`src/rtl/uart_tx_scheduler.sv`:
```
// Pops words from a FIFO and hands them one at a time to a UART transmitter, with a completion timeout.
// Optional clear-to-send gating is compiled in when UART_TX_FLOW_CTRL_EN is defined (adds input cts_n).
module uart_tx_scheduler #(
    parameter int B       = 8,
    parameter int TIMEOUT = 20000
) (
    input  logic         clk,
    input  logic         reset,
`ifdef UART_TX_FLOW_CTRL_EN
    input  logic         cts_n,
`endif
    input  logic         enable,
    input  logic         fifo_empty,
    input  logic [B-1:0] fifo_r_data,
    output logic         fifo_rd,
    output logic         tx_start,
    output logic [B-1:0] tx_din,
    input  logic         tx_done_tick,
    output logic         busy,
    output logic [15:0]  tx_count,
    output logic         timeout_err,
    input  logic         clr_err
);

    // state  | meaning
    // S_IDLE | waiting for enable and a non-empty FIFO
    // S_LOAD | one cycle: pop FIFO and pulse tx_start
    // S_WAIT | waiting for tx_done_tick, bounded by the timeout timer
    typedef enum logic [1:0] {
        S_IDLE = 2'd0,
        S_LOAD = 2'd1,
        S_WAIT = 2'd2
    } state_t;

    localparam logic [15:0] TIMER_LAST = 16'(TIMEOUT - 1);

    state_t         state_q, state_d;
    logic [15:0]    timer_q, timer_d;
    logic [B-1:0]   din_q, din_d;
    logic [15:0]    count_q, count_d;
    logic           err_q, err_d;
    logic           fifo_rd_q, tx_start_q, busy_q;
    logic           start_ok;

`ifdef UART_TX_FLOW_CTRL_EN
    assign start_ok = enable & ~fifo_empty & ~cts_n;
`else
    assign start_ok = enable & ~fifo_empty;
`endif

    always_comb begin
        state_d = state_q;
        timer_d = timer_q;
        din_d   = din_q;
        count_d = count_q;
        err_d   = err_q;
        if (clr_err) begin
            err_d = 1'b0;
        end
        case (state_q)
            S_IDLE: begin
                if (start_ok) begin
                    state_d = S_LOAD;
                    din_d   = fifo_r_data;
                end
            end
            S_LOAD: begin
                state_d = S_WAIT;
                timer_d = 16'd0;
            end
            S_WAIT: begin
                // completion takes priority over a coincident expiry
                if (tx_done_tick) begin
                    state_d = S_IDLE;
                    count_d = count_q + 16'd1;
                end else if (timer_q == TIMER_LAST) begin
                    state_d = S_IDLE;
                    err_d   = 1'b1;
                end else begin
                    timer_d = timer_q + 16'd1;
                end
            end
            default: begin
                state_d = S_IDLE;
            end
        endcase
    end

    // strobes are registered copies of the next-state decode, so they track state_q exactly
    always_ff @(posedge clk or negedge reset) begin
        if (!reset) begin
            state_q    <= S_IDLE;
            timer_q    <= 16'd0;
            din_q      <= '0;
            count_q    <= 16'd0;
            err_q      <= 1'b0;
            fifo_rd_q  <= 1'b0;
            tx_start_q <= 1'b0;
            busy_q     <= 1'b0;
        end else begin
            state_q    <= state_d;
            timer_q    <= timer_d;
            din_q      <= din_d;
            count_q    <= count_d;
            err_q      <= err_d;
            fifo_rd_q  <= (state_d == S_LOAD);
            tx_start_q <= (state_d == S_LOAD);
            busy_q     <= (state_d != S_IDLE);
        end
    end

    assign fifo_rd     = fifo_rd_q;
    assign tx_start    = tx_start_q;
    assign busy        = busy_q;
    assign tx_din      = din_q;
    assign tx_count    = count_q;
    assign timeout_err = err_q;

endmodule

```
`config.mk`:
```
export PLATFORM = asap7
export DESIGN_NAME = uart_tx_scheduler
export DESIGN_NICKNAME = d
export VERILOG_FILES = /design/src/rtl/uart_tx_scheduler.sv
export SDC_FILE = /design/constraint.sdc
export NUM_CORES = 1
export LEC_CHECK = 0
export BUFFER_PORTS_ARGS = -buffer_cell BUFx4_ASAP7_75t_R
export CAP_MARGIN = 20
export CORE_AREA = 1.5 1.5 9.5 9.7
export CORNER = BC
export DETAILED_ROUTE_END_ITERATION = 10
export DIE_AREA = 0 0 11 11.2
export GPL_TIMING_DRIVEN = 0
export PLACE_DENSITY = 0.89
export SLEW_MARGIN = 25
export SYNTH_ARGS = -nofsm -noshare
export SYNTH_HDL_FRONTEND = slang
export SYNTH_SLANG_ARGS = --single-unit
```
`constraint.sdc`:
```
# times in ps, capacitances in fF
create_clock -name clk -period 250 [get_ports clk]
set_input_delay 12.5 -clock clk [delete_from_list [all_inputs] [get_ports clk]]
set_output_delay 12.5 -clock clk [all_outputs]
set_load 1 [all_outputs]
```
==> metrics.cfg <==
[run_status]
outcome = finished, final reports clean

[timing]
setup_viol = 0
fin_worst_skew_ps = 4.11
slew_headroom = 0.539
rsz0062_at_grt = no
final.min_clock_period_ps = 233
fin_crit_sh = 0.932
whs_ps = 6.24
hold_violations = 0
maxSlewViolCount = 0
fmax_mhz = 4290
setup-tns-final_ps = 0
worstMarginPinSlew_ps = 148

[logic_synthesis]
synthCells = 231
syn-mean-instance-area_sq_um = 0.145
ys_seq_elements = 44
synth_warnings = 1
yosysTopAreaCell = DFFASRHQNx1
synth_area_leaders = DFFASRHQNx1 (50%), INVx1 (5.3%), XNOR2x2 (4.8%), AO21x1 (4.4%), OR3x1 (3.9%)
ys_seq_area_frac = 0.496
synth_area_sq_um = 33.6
yosys.area.top_type_share = 0.496
ys_types = 31

[die]
core_sq_um = 62.2
row_count = 29
die_h_um = 11.2
num_io_pins = 42
start_util = 0.541
fp.dieArea_sq_um = 123
die_w_um = 11

[worst_setup_path]
reg2reg_slack_ps = 17
r2r-start = state_q[0]
rr_worst_depth = 5
cp_max_fo = 8
cp-end-kind = flip-flop
startpoint = state_q[0]
crit_type = flip-flop to flip-flop
arrival_ps = 262
worstSetupEndpoint = tx_count[11]
start_kind = flip-flop
critPathRequiredTime_ps = 279
r2r_end = tx_count[11]

[route]
wl_per_cell_um = 1.56
drcViolationCount = 0
drt-initial-drc-count = 101
antenna_left = 0
wirelength_um = 625
dr.pass1.iters = 3
vias = 2405
vias_per_cell = 6.00

[clocking]
insertion_delay_ps = 42
cts_setup_buffers = 0
cts-root-buf = BUFx2
hold_buffers = 20
cts_resized = 0
cts_tree = built
clockBufferDepth = 2
path_clk_slew_ps = 32
h-tree-depth = 2
cts_sinks = 44
cts_buffers = 5

[placed_design]
hpwl_um = 464
place_congestion = 0.523
port_buffers = 41
place_area_sq_um = 41.4
place_inst = 373

[cells_and_area]
fin_cells = 401
fillers = 311
n_antenna_cell = 0
areaGrowthSynthToFinish_pct = 29.3
multi_input_area_sq_um = 14.4
fin_nets = 356
layout-drive-gt1-share = 0.353
regArea_sq_um = 16.7
stdcell_area_sq_um = 43.5

[global_route]
grt_pass1_wl_mm = 1.08
grt_pass1_vias = 2364
grtUsagem2 = 0.138
grt-busiest-layer = M2
grtUsageTotal = 0.0657
grt_max_degree = 45
use_m3 = 0.137
m4_usage = 0.0223
grt_overflow_total = 0

[power]
peakVddDrop_uv = 4570
power_leakage_nw = 21.4
power-per-cell-area_nw_per_um2 = 17500

[worst_hold_path]
min_path_type = input pin to flip-flop

[job]
maxCapViolCount = 0

state kept, by name, indices dropped and copies added, names as in the netlist:
name	cells
timer_q	16
state_q	2
busy	1
tx_din	8
timeout_err	1
tx_count	16
layer usage:
metal	share of wire	wire length [um]	up-vias
M5	0.038	24	0
M3	0.51	319	132
M7	0	0	-
M1	-	-	933
M2	0.36	222	1318
M6	0	0	0
M4	0.093	58	22
where the power goes:
part | total, W | internal [W] | switching (W)
registers | 0.000336 | 0.000281 | 0.0000542
clock network | 0.000133 | 0.0000371 | 0.0000958
logic | 0.000291 | 0.000173 | 0.000118
total | 0.000759 | 0.000491 | 0.000268
Yosys cell counts (all sizes together):
| cell type | number |
|---|---|
| OR5 | 4 |
| AOI21 | 6 |
| BUF | 7 |
| NOR2 | 12 |
| XNOR2 | 13 |
| OR2 | 12 |
| NOR3 | 2 |
| OAI21 | 7 |
| OR3 | 16 |
| AND4 | 3 |
| AND3 | 5 |
| TIEHI | 1 |
| AOI211 | 2 |
| AND2 | 7 |
| NAND2 | 7 |
| INV | 42 |
| AO21 | 17 |
| NAND3 | 1 |
| OA21 | 8 |
| AND5 | 1 |
| OA211 | 4 |
| AO221 | 1 |
| OR4 | 8 |
| DFFASRHQN | 44 |
| AO32 | 1 |
stage by stage:
step / setup slack [ps] / util / total power, W
3_5_place_dp: 23.6 / 0.665 / 0.000627
6_report: 16.9 / 0.699 / 0.000759
3_3_place_gp: 23.8 / 0.665 / 0.000621
2_1_floorplan: 33.1 / - / 0.000517
5_1_grt: 11.0 / 0.699 / 0.000788
4_1_cts: 17.6 / 0.699 / 0.000763
kinds of logic (layout without fill, tap and decap cells):
group | after synthesis | in the layout | share of synthesized area
xor gates and xnor gates | 13 | 13 | 0.0633
other | 1 | 44 | 0.00130
AOI/OAI and AO/OA | 46 | 46 | 0.146
DFF | 44 | 44 | 0.496
and+or+nand+nor | 78 | 78 | 0.221
buffers and inverters | 49 | 118 | 0.0725
layout by cell type, fill, tap and decap left out:
cell	instances
OR5x2	2
OA21x2	8
OA211x2	4
DFFASRHQNx1	44
AND4x1	3
AO32x1	1
BUFx3	2
OR2x4	1
AOI21x1	6
AND5x1	1
AND3x1	5
INVx5	3
AO221x1	1
OR2x2	11
XNOR2x1	3
NOR3x1	2
AO21x1	17
NOR2x1	12
OR3x1	15
XNOR2x2	10
OR5x1	2
INVx1	41
OR3x2	1
INVx3	1
BUFx4	41
TIEHIx1	44
OR4x1	8
NAND2x1	7
AOI211x1	2
OAI21x1	7
NAND3x1	1
BUFx2	30
AND2x2	7
worst max-delay path: stages, from the launching register on:
cell	delay (ps)
DFFASRHQNx1	67
INVx5	14
OR5x2	46
OR5x2	48
OR4x1	32
XNOR2x1	10
worst min-delay path by stage:
stage	start	cells after the start	to	slack [ps]
floorplan	reset	0	busy	-4
global placement	clr_err	2	timeout_err	24
detailed placement	clr_err	2	timeout_err	25
CTS	fifo_r_data[0]	5	tx_din[0]	6
global route	fifo_r_data[0]	5	tx_din[0]	4
finish	fifo_r_data[0]	5	tx_din[0]	6
final cells by class:
cell class	instances	area share
clock inverters	3	0.00637
tie cells	44	0.0443
clock buffers	5	0.00839
plain buffers	7	0.0124
flip-flops and latches	44	0.384
well taps	58	0.0389
repair buffers	61	0.130
inverters	42	0.0436
multi-input cells	137	0.332
(Power assumes the default switching activity.)
